`src/rtl/msnw2axi_wr_engine.sv`:
```
// ---------------------------------------------------------------------------
// msnw2axi_wr_engine
// AXI3 write master for the msnw2axi path. It takes one burst request at a
// time from the msnw core and issues it on AW. It then passes the msnw write
// beats through to W. B responses are returned to the msnw side as one-cycle
// rsp pulses. Up to MAX_OUTST bursts may be waiting for their B response.
// Each accepted burst takes the next ID from a rotating counter.
//
// Handshake rule used on every channel: a transfer happens on the rising
// clk edge where valid and ready are both high. Once valid is raised, it
// stays high and the payload stays stable until that edge.
//
// Ports
//   clk, rstb          clock, synchronous active-high reset
//   req_*              burst request stream (start address, beats-1)
//   wr_*               write-beat stream, passed through to W while in DATA
//   rsp_*              completed-burst report (ID, response), one pulse each
//   m_aw*              AXI write-address channel, including byte parity
//   m_w*               AXI write-data channel, including per-byte parity
//   m_b*               AXI write-response channel
//   dbg_state_o        FSM state: 0 = IDLE, 1 = ADDR, 2 = DATA
// ---------------------------------------------------------------------------
module msnw2axi_wr_engine #(
    parameter int  DATA_W    = 64,
    parameter int  ID_W      = 9,
    parameter int  MAX_OUTST = 4,
    localparam int BE_W      = DATA_W / 8
) (
    input  logic              clk,
    input  logic              rstb,
    input  logic              req_valid,
    output logic              req_ready,
    input  logic [31:0]       req_addr,
    input  logic [3:0]        req_len,
    input  logic              wr_valid,
    output logic              wr_ready,
    input  logic [DATA_W-1:0] wr_data,
    input  logic [BE_W-1:0]   wr_strb,
    output logic              rsp_valid,
    output logic [ID_W-1:0]   rsp_id,
    output logic [1:0]        rsp_resp,
    output logic [31:0]       m_awaddr,
    output logic [3:0]        m_awaddr_parity,
    output logic [1:0]        m_awburst,
    output logic [ID_W-1:0]   m_awid,
    output logic [3:0]        m_awlen,
    output logic [2:0]        m_awsize,
    output logic              m_awvalid,
    input  logic              m_awready,
    output logic [DATA_W-1:0] m_wdata,
    output logic [BE_W-1:0]   m_wdata_ecc,
    output logic [ID_W-1:0]   m_wid,
    output logic              m_wlast,
    output logic [BE_W-1:0]   m_wstrb,
    output logic              m_wvalid,
    input  logic              m_wready,
    input  logic [ID_W-1:0]   m_bid,
    input  logic [1:0]        m_bresp,
    input  logic              m_bvalid,
    output logic              m_bready,
    output logic [1:0]        dbg_state_o
);

    localparam logic [2:0]  AWSIZE    = 3'($clog2(BE_W));
    localparam logic [31:0] ADDR_MASK = ~32'(BE_W - 1);
    localparam logic [3:0]  OUTST_MAX = 4'(MAX_OUTST);

    typedef enum logic [1:0] {
        IDLE = 2'd0,
        ADDR = 2'd1,
        DATA = 2'd2
    } state_e;

    state_e            state_q, state_d;
    logic [ID_W-1:0]   id_cnt_q, id_cnt_d;
    logic [31:0]       awaddr_q, awaddr_d;
    logic [3:0]        awlen_q, awlen_d;
    logic [ID_W-1:0]   awid_q, awid_d;
    // Set by the first accepted request. It keeps awsize/awburst at 0 from
    // reset until then.
    logic              aw_cfg_q, aw_cfg_d;
    logic [3:0]        beat_q, beat_d;
    logic [3:0]        outst_q, outst_d;
    logic              rsp_valid_q, rsp_valid_d;
    logic [ID_W-1:0]   rsp_id_q, rsp_id_d;
    logic [1:0]        rsp_resp_q, rsp_resp_d;

    logic req_hs, aw_hs, w_hs, b_hs, b_dec;

    assign req_hs = req_valid && req_ready;
    assign aw_hs  = m_awvalid && m_awready;
    assign w_hs   = m_wvalid && m_wready;
    assign b_hs   = m_bvalid && m_bready;
    // A B response that arrives with nothing outstanding must not wrap the counter.
    assign b_dec  = b_hs && (outst_q != 4'd0);

    // FSM: state register
    always_ff @(posedge clk) begin
        if (rstb) state_q <= IDLE;
        else      state_q <= state_d;
    end

    // FSM: next state
    always_comb begin
        state_d = state_q;
        case (state_q)
            IDLE:    if (req_hs) state_d = ADDR;
            ADDR:    if (aw_hs) state_d = DATA;
            DATA:    if (w_hs && m_wlast) state_d = IDLE;
            default: state_d = IDLE;
        endcase
    end

    // FSM: outputs. W is a pure pass-through, gated to zero outside DATA.
    always_comb begin
        req_ready = (state_q == IDLE) && (outst_q < OUTST_MAX) && !rstb;
        m_awvalid = (state_q == ADDR);
        m_wvalid  = (state_q == DATA) && wr_valid;
        wr_ready  = (state_q == DATA) && m_wready;
        m_wdata   = (state_q == DATA) ? wr_data : '0;
        m_wstrb   = (state_q == DATA) ? wr_strb : '0;
        m_wlast   = (state_q == DATA) && (beat_q == awlen_q);
        m_bready  = !rstb;
    end

    // Datapath next-state
    always_comb begin
        id_cnt_d    = id_cnt_q;
        awaddr_d    = awaddr_q;
        awlen_d     = awlen_q;
        awid_d      = awid_q;
        aw_cfg_d    = aw_cfg_q;
        beat_d      = beat_q;
        outst_d     = outst_q;
        rsp_valid_d = b_hs;
        rsp_id_d    = rsp_id_q;
        rsp_resp_d  = rsp_resp_q;

        if (req_hs) begin
            awaddr_d = req_addr & ADDR_MASK;
            awlen_d  = req_len;
            awid_d   = id_cnt_q;
            aw_cfg_d = 1'b1;
            id_cnt_d = id_cnt_q + 1'b1;
        end

        if (aw_hs)     beat_d = 4'd0;
        else if (w_hs) beat_d = beat_q + 4'd1;

        case ({aw_hs, b_dec})
            2'b10:   outst_d = outst_q + 4'd1;
            2'b01:   outst_d = outst_q - 4'd1;
            default: outst_d = outst_q;
        endcase

        if (b_hs) begin
            rsp_id_d   = m_bid;
            rsp_resp_d = m_bresp;
        end
    end

    always_ff @(posedge clk) begin
        if (rstb) begin
            id_cnt_q    <= '0;
            awaddr_q    <= '0;
            awlen_q     <= '0;
            awid_q      <= '0;
            aw_cfg_q    <= 1'b0;
            beat_q      <= '0;
            outst_q     <= '0;
            rsp_valid_q <= 1'b0;
            rsp_id_q    <= '0;
            rsp_resp_q  <= '0;
        end else begin
            id_cnt_q    <= id_cnt_d;
            awaddr_q    <= awaddr_d;
            awlen_q     <= awlen_d;
            awid_q      <= awid_d;
            aw_cfg_q    <= aw_cfg_d;
            beat_q      <= beat_d;
            outst_q     <= outst_d;
            rsp_valid_q <= rsp_valid_d;
            rsp_id_q    <= rsp_id_d;
            rsp_resp_q  <= rsp_resp_d;
        end
    end

    // Even parity per byte for the address and the data.
    always_comb begin
        m_awaddr_parity = '0;
        m_wdata_ecc     = '0;
        for (int i = 0; i < 4; i++)    m_awaddr_parity[i] = ^awaddr_q[8*i +: 8];
        for (int i = 0; i < BE_W; i++) m_wdata_ecc[i]     = ^m_wdata[8*i +: 8];
    end

    assign m_awaddr    = awaddr_q;
    assign m_awlen     = awlen_q;
    assign m_awid      = awid_q;
    assign m_awsize    = aw_cfg_q ? AWSIZE : 3'd0;
    assign m_awburst   = aw_cfg_q ? 2'b01 : 2'b00;
    assign m_wid       = awid_q;
    assign rsp_valid   = rsp_valid_q;
    assign rsp_id      = rsp_id_q;
    assign rsp_resp    = rsp_resp_q;
    assign dbg_state_o = state_q;

endmodule

```
`config.mk`:
```
export PLATFORM = asap7
export DESIGN_NAME = msnw2axi_wr_engine
export DESIGN_NICKNAME = d
export VERILOG_FILES = /design/src/rtl/msnw2axi_wr_engine.sv
export SDC_FILE = /design/constraint.sdc
export NUM_CORES = 1
export LEC_CHECK = 0
export CORE_MARGIN = 3
export CORE_UTILIZATION = 65
export CORNER = TC
export CTS_BUF_LIST = BUFx4_ASAP7_75t_R
export DETAILED_ROUTE_END_ITERATION = 8
export DONT_BUFFER_PORTS = 1
export GPL_TIMING_DRIVEN = 1
export PLACE_DENSITY = 0.95
export SYNTH_ARGS = -nofsm -noshare
export SYNTH_HDL_FRONTEND = slang
export SYNTH_SLANG_ARGS = --single-unit
```
`constraint.sdc`:
```
# times in ps, capacitances in fF
create_clock -name clk -period 360 [get_ports clk]
set_input_delay 72 -clock clk [delete_from_list [all_inputs] [get_ports clk]]
set_output_delay 72 -clock clk [all_outputs]
set_load 2 [all_outputs]
```
==> results of run 1 <==
through the flow:
stage               utilization, %  setup WS [ps]  hold WS (ps)  power (mW)
CTS                           69.0          0.565         0.456        1.02
global route                  69.2           3.71          6.49        1.05
global placement              67.5           68.6          69.8       0.869
floorplan                        -           82.5          67.8       0.855
finish                        69.2           8.89          10.4        1.01
detailed placement            67.5           57.7          71.7       0.879
cell families after synthesis:
group,after synthesis
fa+ha+maj,1
buf+inv,120
flops,74
simple gates,180
compound gates,75
xor+xnor,92
other cells,1
layer usage:
layer / vias to the layer above / global-route usage, % / share of wire [%]
M7: - / 0 / 0
M6: 0 / 0 / 0
M5: 0 / 5.69 / 12
M4: 147 / 10.5 / 25
M3: 484 / 13.7 / 36
M2: 2270 / 14.1 / 27
M1: 1686 / - / -
cells in the final DEF, fill, tap and decap left out, drive strengths merged, types with 5 or more instances in the layout:
master    n
OR3       5
NOR2      5
XOR2     18
TIELO     5
XNOR2    74
OA211    22
DFFHQN   74
NAND2    22
AO21     38
BUF      20
INV      70
OA21      7
AND2     23
AND3    110
OAI21     6
cell usage after synthesis:
master and number:
AND2x2 22, AND2x4 1, AND3x1 108, AND3x2 2
AND4x1 2, AND4x2 1, AO21x1 38, AO221x1 1
AOI221x1 1, BUFx2 48, BUFx3 6, BUFx6f 1
DFFHQNx1 74, FAx1 1, INVx1 63, INVx2 2
NAND2x1 22, NAND3x1 2, NAND3x2 1, NOR2x1 5
OA211x2 22, OA21x2 7, OAI21x1 6, OR2x2 1
OR3x1 5, OR4x1 4, OR5x1 4, TIELOx1 1
XNOR2x2 74, XOR2x2 18
state kept, by name (all words and copies together) (netlist names):
name and flops:
aw_cfg_q 1, beat_q 4, dbg_state_o 2, id_cnt_q 9, m_awaddr 29, m_awid 9
m_awlen 4, outst_q 4, rsp_id 9, rsp_resp 2, rsp_valid 1
worst reg2reg max path: stages, from the launching register on:
cell and delay, ps:
DFFHQNx2 77, INVx2 27, AND3x1 49, NOR2x1 23, FAx1 24, INVx1 21, NAND3x1 21, AND4x1 35
AO21x1 18
repair_timing:
item,4_1_cts,5_1_grt
hold buffers,0,1
setup buffers,0,0
endpoints found under the setup margin,46,59
hold endpoints to repair,0,2
resized for setup,2,4
power groups by stage:
stage               Clock, mW  Combinational (mW)  Sequential (mW)
floorplan                   0               0.491            0.363
global placement            0               0.498            0.371
detailed placement          0               0.506            0.373
CTS                     0.149               0.508            0.362
global route            0.157               0.528            0.365
finish                  0.148               0.503            0.362
area by class of cell:
cell class | count | area [sq um]
clock buffer | 11 | 1.12
multi-input combinational | 348 | 39.0
clock inverter | 5 | 0.394
fill | 451 | 30.4
tie | 5 | 0.219
inverter | 65 | 2.89
tap | 72 | 2.10
sequential | 74 | 21.6
timing repair buffer | 9 | 0.919
worst paths after layout:
kind / slack [ps] / end / cells past startpoint / startpoint
hold / removal: 10 / m_awaddr[18] / 1 / req_addr[18]
setup / recovery: 9 / m_wdata[13] / 2 / dbg_state_o[0]
hold reg to reg: 73 / beat_q[0] / 2 / beat_q[0]
setup reg to reg: 54 / outst_q[2] / 8 / dbg_state_o[0]
==> flow_summary.toml, run 1 <==
[power_and_ir_drop]
combinationalPowerShare_pct = 49.6
seqPwrFrac_pct = 35.7
switchingPower_mw = 0.392
power.leakage_nw = 58.5
power.density_nw_per_um2 = 14800
p_int_mw = 0.621
peakVddDrop_uv = 6410
p_sw_share_pct = 38.7
power_frac_clock_pct = 14.6

[timing]
slew_headroom_pct = 55.3
rsz0062_at_grt = "no"
clock.fmax_mhz = 2850
tightest_slew_ps = 143
fin_skew_ps = 3.63
finalCriticalPeriod_ps = 351
fin_tns_setup_ps = 0
finalMaxSlewViolations = 0
setup_viol = 0
hold_viol = 0
fin_crit_sh_pct = 97.5

[cells_and_area]
area_growth_pct = 0.840
final_nets = 639
drive_gt1_share_pct = 34.4
final_area_sq_um = 68.3
antenna_cells = 0
fin_cells = 589

[synthesis]
synthSimpleGateAreaFrac_pct = 24.3
synthDistinctLibCells = 30
netlist_area_sq_um = 67.7
yosysTopAreaCellShare_pct = 31.9
avgSynthCellArea_sq_um = 0.125
synth-adder-area-share_pct = 0.302
synth-compound-area-share_pct = 11.3
seq_area_frac_synth_pct = 31.9
synth-seq-cells = 74
syn_inst = 543
synth_comb_area_leader = "simple AND/OR/NAND/NOR gates"
synth.largest_area_cell = "DFFHQNx1"
ys_top_cells_by_area = "DFFHQNx1, XNOR2x2, AND3x1"
synth-xor-area-share_pct = 21.8
yosysWarnings = 1

[die]
ios = 289
row_count = 36
die_h_microns = 16.2
chipWidth_microns = 16.2
core_area_sq_um = 98.7
dieArea_sq_um = 263
start_util_pct = 68.6

[placed_design]
place_inst = 572
place_area_sq_um = 66.6
hpwl_microns = 1750
port_buffers = 0
globalplace.congestion = 0.551

[flow_run]
cap_viol_max_count = 0

[clock_network]
cts_buffers = 9
path_clk_slew_ps = 24
cts_sinks = 74
clock_latency_ps = 63
ctsRootBufferMaster = "BUFx4"
h-tree-depth = 3
cts_tree = "built"
cts_buffer_depth = 2

[route]
first_pass_iters = 4
drt-vias-per-instance = 7.79
drc = 0
wl_per_cell_microns = 3.42
antenna_left = 0
m4_length_microns = 511
wl_m3_microns = 729
drt-m2-wl_microns = 544
num_vias = 4587
drtIter0Drc = 122
wirelength_microns = 2020

[setup_path]
critPathCaptureType = "primary output"
max_stage_delay_ps = 73
worst-setup-path-type = "flip-flop to primary output"
cp_max_fo = 75
crit_buf_inv = 1
start_kind = "flip-flop"
cp.arrival_ps = 279
cp_slowest_cell = "DFFHQNx2"
cp_top_family = "flip-flops"
cp_cell_sequence = "BUFx4f, AND3x1"
required_ps = 288

[global_route]
grt_pass1_vias = 4341
overflow = 0
grt_max_degree = 76
grt_pass1_wl_microns = 2800
grt.total_usage_pct = 8.69

[run_status]
status = "completed"

[min_path]
hp-class = "primary input to flip-flop"
No activity file was read; power rests on OpenSTA's default activity.
==> run 2: changes to the inputs <==
--- a/config.mk
+++ b/config.mk
@@ -5,6 +5,7 @@
 export SDC_FILE = /design/constraint.sdc
 export NUM_CORES = 1
 export LEC_CHECK = 0
+export ABC_AREA = 1
 export CORE_MARGIN = 3
 export CORE_UTILIZATION = 65
 export CORNER = TC
==> flow_summary.toml, run 2 <==
[global_route]
overflow = 0
grt.total_usage_pct = 9.47
grt_pass1_vias = 4858
grt_max_degree = 55
grt_pass1_wl_microns = 3240

[clock_network]
cts_buffers = 9
cts_tree = "built"
cts_buffer_depth = 2
path_clk_slew_ps = 25
ctsRootBufferMaster = "BUFx4"
cts_sinks = 74
clock_latency_ps = 64
h-tree-depth = 3

[timing]
finalCriticalPeriod_ps = 383
fin_crit_sh_pct = 106
whs_ps = 6.46
hold_viol = 0
rsz0062_at_grt = "yes"
fin_skew_ps = 4.04
setup_viol = 8
finalMaxSlewViolations = 0
tightest_slew_ps = 277
slew_headroom_pct = 13.5
setup_slack_ps = -23.1
clock.fmax_mhz = 2610

[setup_path]
r2r_slack_ps = 19
start_kind = "flip-flop"
worst-setup-path-type = "flip-flop to primary output"
required_ps = 288
critPathCaptureType = "primary output"
cp.arrival_ps = 311
cp_max_fo = 10

[power_and_ir_drop]
switchingPower_mw = 0.248
power.density_nw_per_um2 = 8310
seqPwrFrac_pct = 42.6
p_sw_share_pct = 35.9
power.leakage_nw = 85.3
power_frac_clock_pct = 22.0
combinationalPowerShare_pct = 35.4
p_int_mw = 0.443
peakVddDrop_uv = 4460

[synthesis]
netlist_area_sq_um = 75.0
synth.largest_area_cell = "DFFHQNx1"
synth_common_cells = "INVx1, DFFHQNx1, XOR2x2"
synthDistinctLibCells = 34
async_reset_ff_share_pct = 0
avgSynthCellArea_sq_um = 0.131
seq_area_frac_synth_pct = 28.8
synth-seq-cells = 74
yosysTopAreaCellShare_pct = 28.8
syn_inst = 574
synth_most_common_cell = "INVx1"
ys.flop_type = "DFFHQNx1"
ys_top_cells_by_area = "DFFHQNx1, XOR2x2, AOI21x1"
yosysWarnings = 1

[route]
wirelength_microns = 2350
antenna_left = 0
first_pass_iters = 4
drtIter0Drc = 109
num_vias = 5123
drc = 0
drt-vias-per-instance = 7.29
wl_per_cell_microns = 3.34

[flow_run]
cap_viol_max_count = 0

[cells_and_area]
drive_gt1_share_pct = 42.4
final_cell_mix = "INVx1, DFFHQNx1, BUFx3, XOR2x2, AOI21x1"
largest_register_ffs = 29
final_area_sq_um = 83.2
final_nets = 749
area_growth_pct = 10.9
final_common_cell = "INVx1"
antenna_cells = 0

[placed_design]
pre_cts_slack_ps = 34.0
hpwl_microns = 1970
globalplace.congestion = 0.545
place_area_sq_um = 78.8
port_buffers = 0

[die]
chipWidth_microns = 16.7
row_count = 38
core_area_sq_um = 110
ios = 289
start_util_pct = 68.4
dieArea_sq_um = 280
die_h_microns = 16.7

[min_path]
hp-class = "primary input to flip-flop"

[run_status]
status = "finished, violations left"
violations = "negative setup slack"
-- run 2: cell families (layout without fill, tap and decap cells) --
family	Yosys count	count (layout)	share of synthesized area [%]
xor gates and xnor gates	93	93	20.3
and+or+nand+nor	139	139	18.8
buffers and inverters	135	184	12.4
AOI/OAI and AO/OA	131	131	19.5
adders and majority gates	1	1	0.272
DFF	74	74	28.8
other	1	5	0.0583
-- run 2: layout make-up --
type / instances / area (sq um)
Clock buffer: 9 / 0.919
Clock inverter: 7 / 0.846
Fill cell: 472 / 26.5
Inverter: 81 / 3.67
Multi-Input combinational cell: 364 / 44.7
Sequential cell: 74 / 21.6
Tap cell: 76 / 2.22
Tie cell: 5 / 0.219
Timing Repair Buffer: 87 / 8.98
-- run 2: stage by stage --
| step | std cells | util [%] | total power, mW | setup TNS (ps) |
|---|---|---|---|---|
| global placement | 674 | 71.8 | 0.534 | 0 |
| CTS | 695 | 74.1 | 0.687 | -151 |
| finish | 703 | 75.8 | 0.692 | -175 |
| global route | 703 | 75.8 | 0.715 | -248 |
| detailed placement | 674 | 71.8 | 0.539 | 0 |
| floorplan | 578 | - | 0.522 | 0 |
-- run 2: worst max-delay path, cell delays in order, from the launching register on --
cell and delay, ps:
DFFHQNx2 71, BUFx3 28, BUFx16f 21, AND3x4 29
XOR2x2 28, XOR2x2 36, XOR2x1 30
-- run 2: per-layer routing --
| metal | vias to the layer above | wire length [microns] | global-route usage (%) |
|---|---|---|---|
| M1 | 1867 | - | - |
| M2 | 2586 | 611 | 14.3 |
| M3 | 476 | 991 | 17.6 |
| M4 | 190 | 473 | 9.51 |
| M5 | 4 | 270 | 5.80 |
| M6 | 0 | 0 | 0 |
| M7 | - | 0 | 0 |
-- run 2: power by group through the flow --
stage / clock network (mW) / logic, mW / registers, mW
floorplan: 0 / 0.219 / 0.302
global placement: 0 / 0.230 / 0.305
detailed placement: 0 / 0.234 / 0.305
CTS: 0.153 / 0.239 / 0.295
global route: 0.162 / 0.257 / 0.297
finish: 0.152 / 0.245 / 0.295
-- run 2: worst paths after layout --
| kind | endpoint | cells past startpoint | start |
|---|---|---|---|
| max | m_wdata_ecc[3] | 6 | dbg_state_o[0] |
| min | rsp_valid | 1 | rstb |
| max reg2reg | outst_q[2] | 10 | dbg_state_o[0] |
| min reg2reg | m_awaddr[7] | 1 | m_awaddr[7] |
-- run 2: what timing repair did --
action	4_1_cts	5_1_grt
endpoints found under the hold margin	5	1
gates cloned	1	4
setup buffers	2	3
resized for setup	4	16
setup endpoints to repair	8	8
pin swaps	0	2
hold buffers	2	1
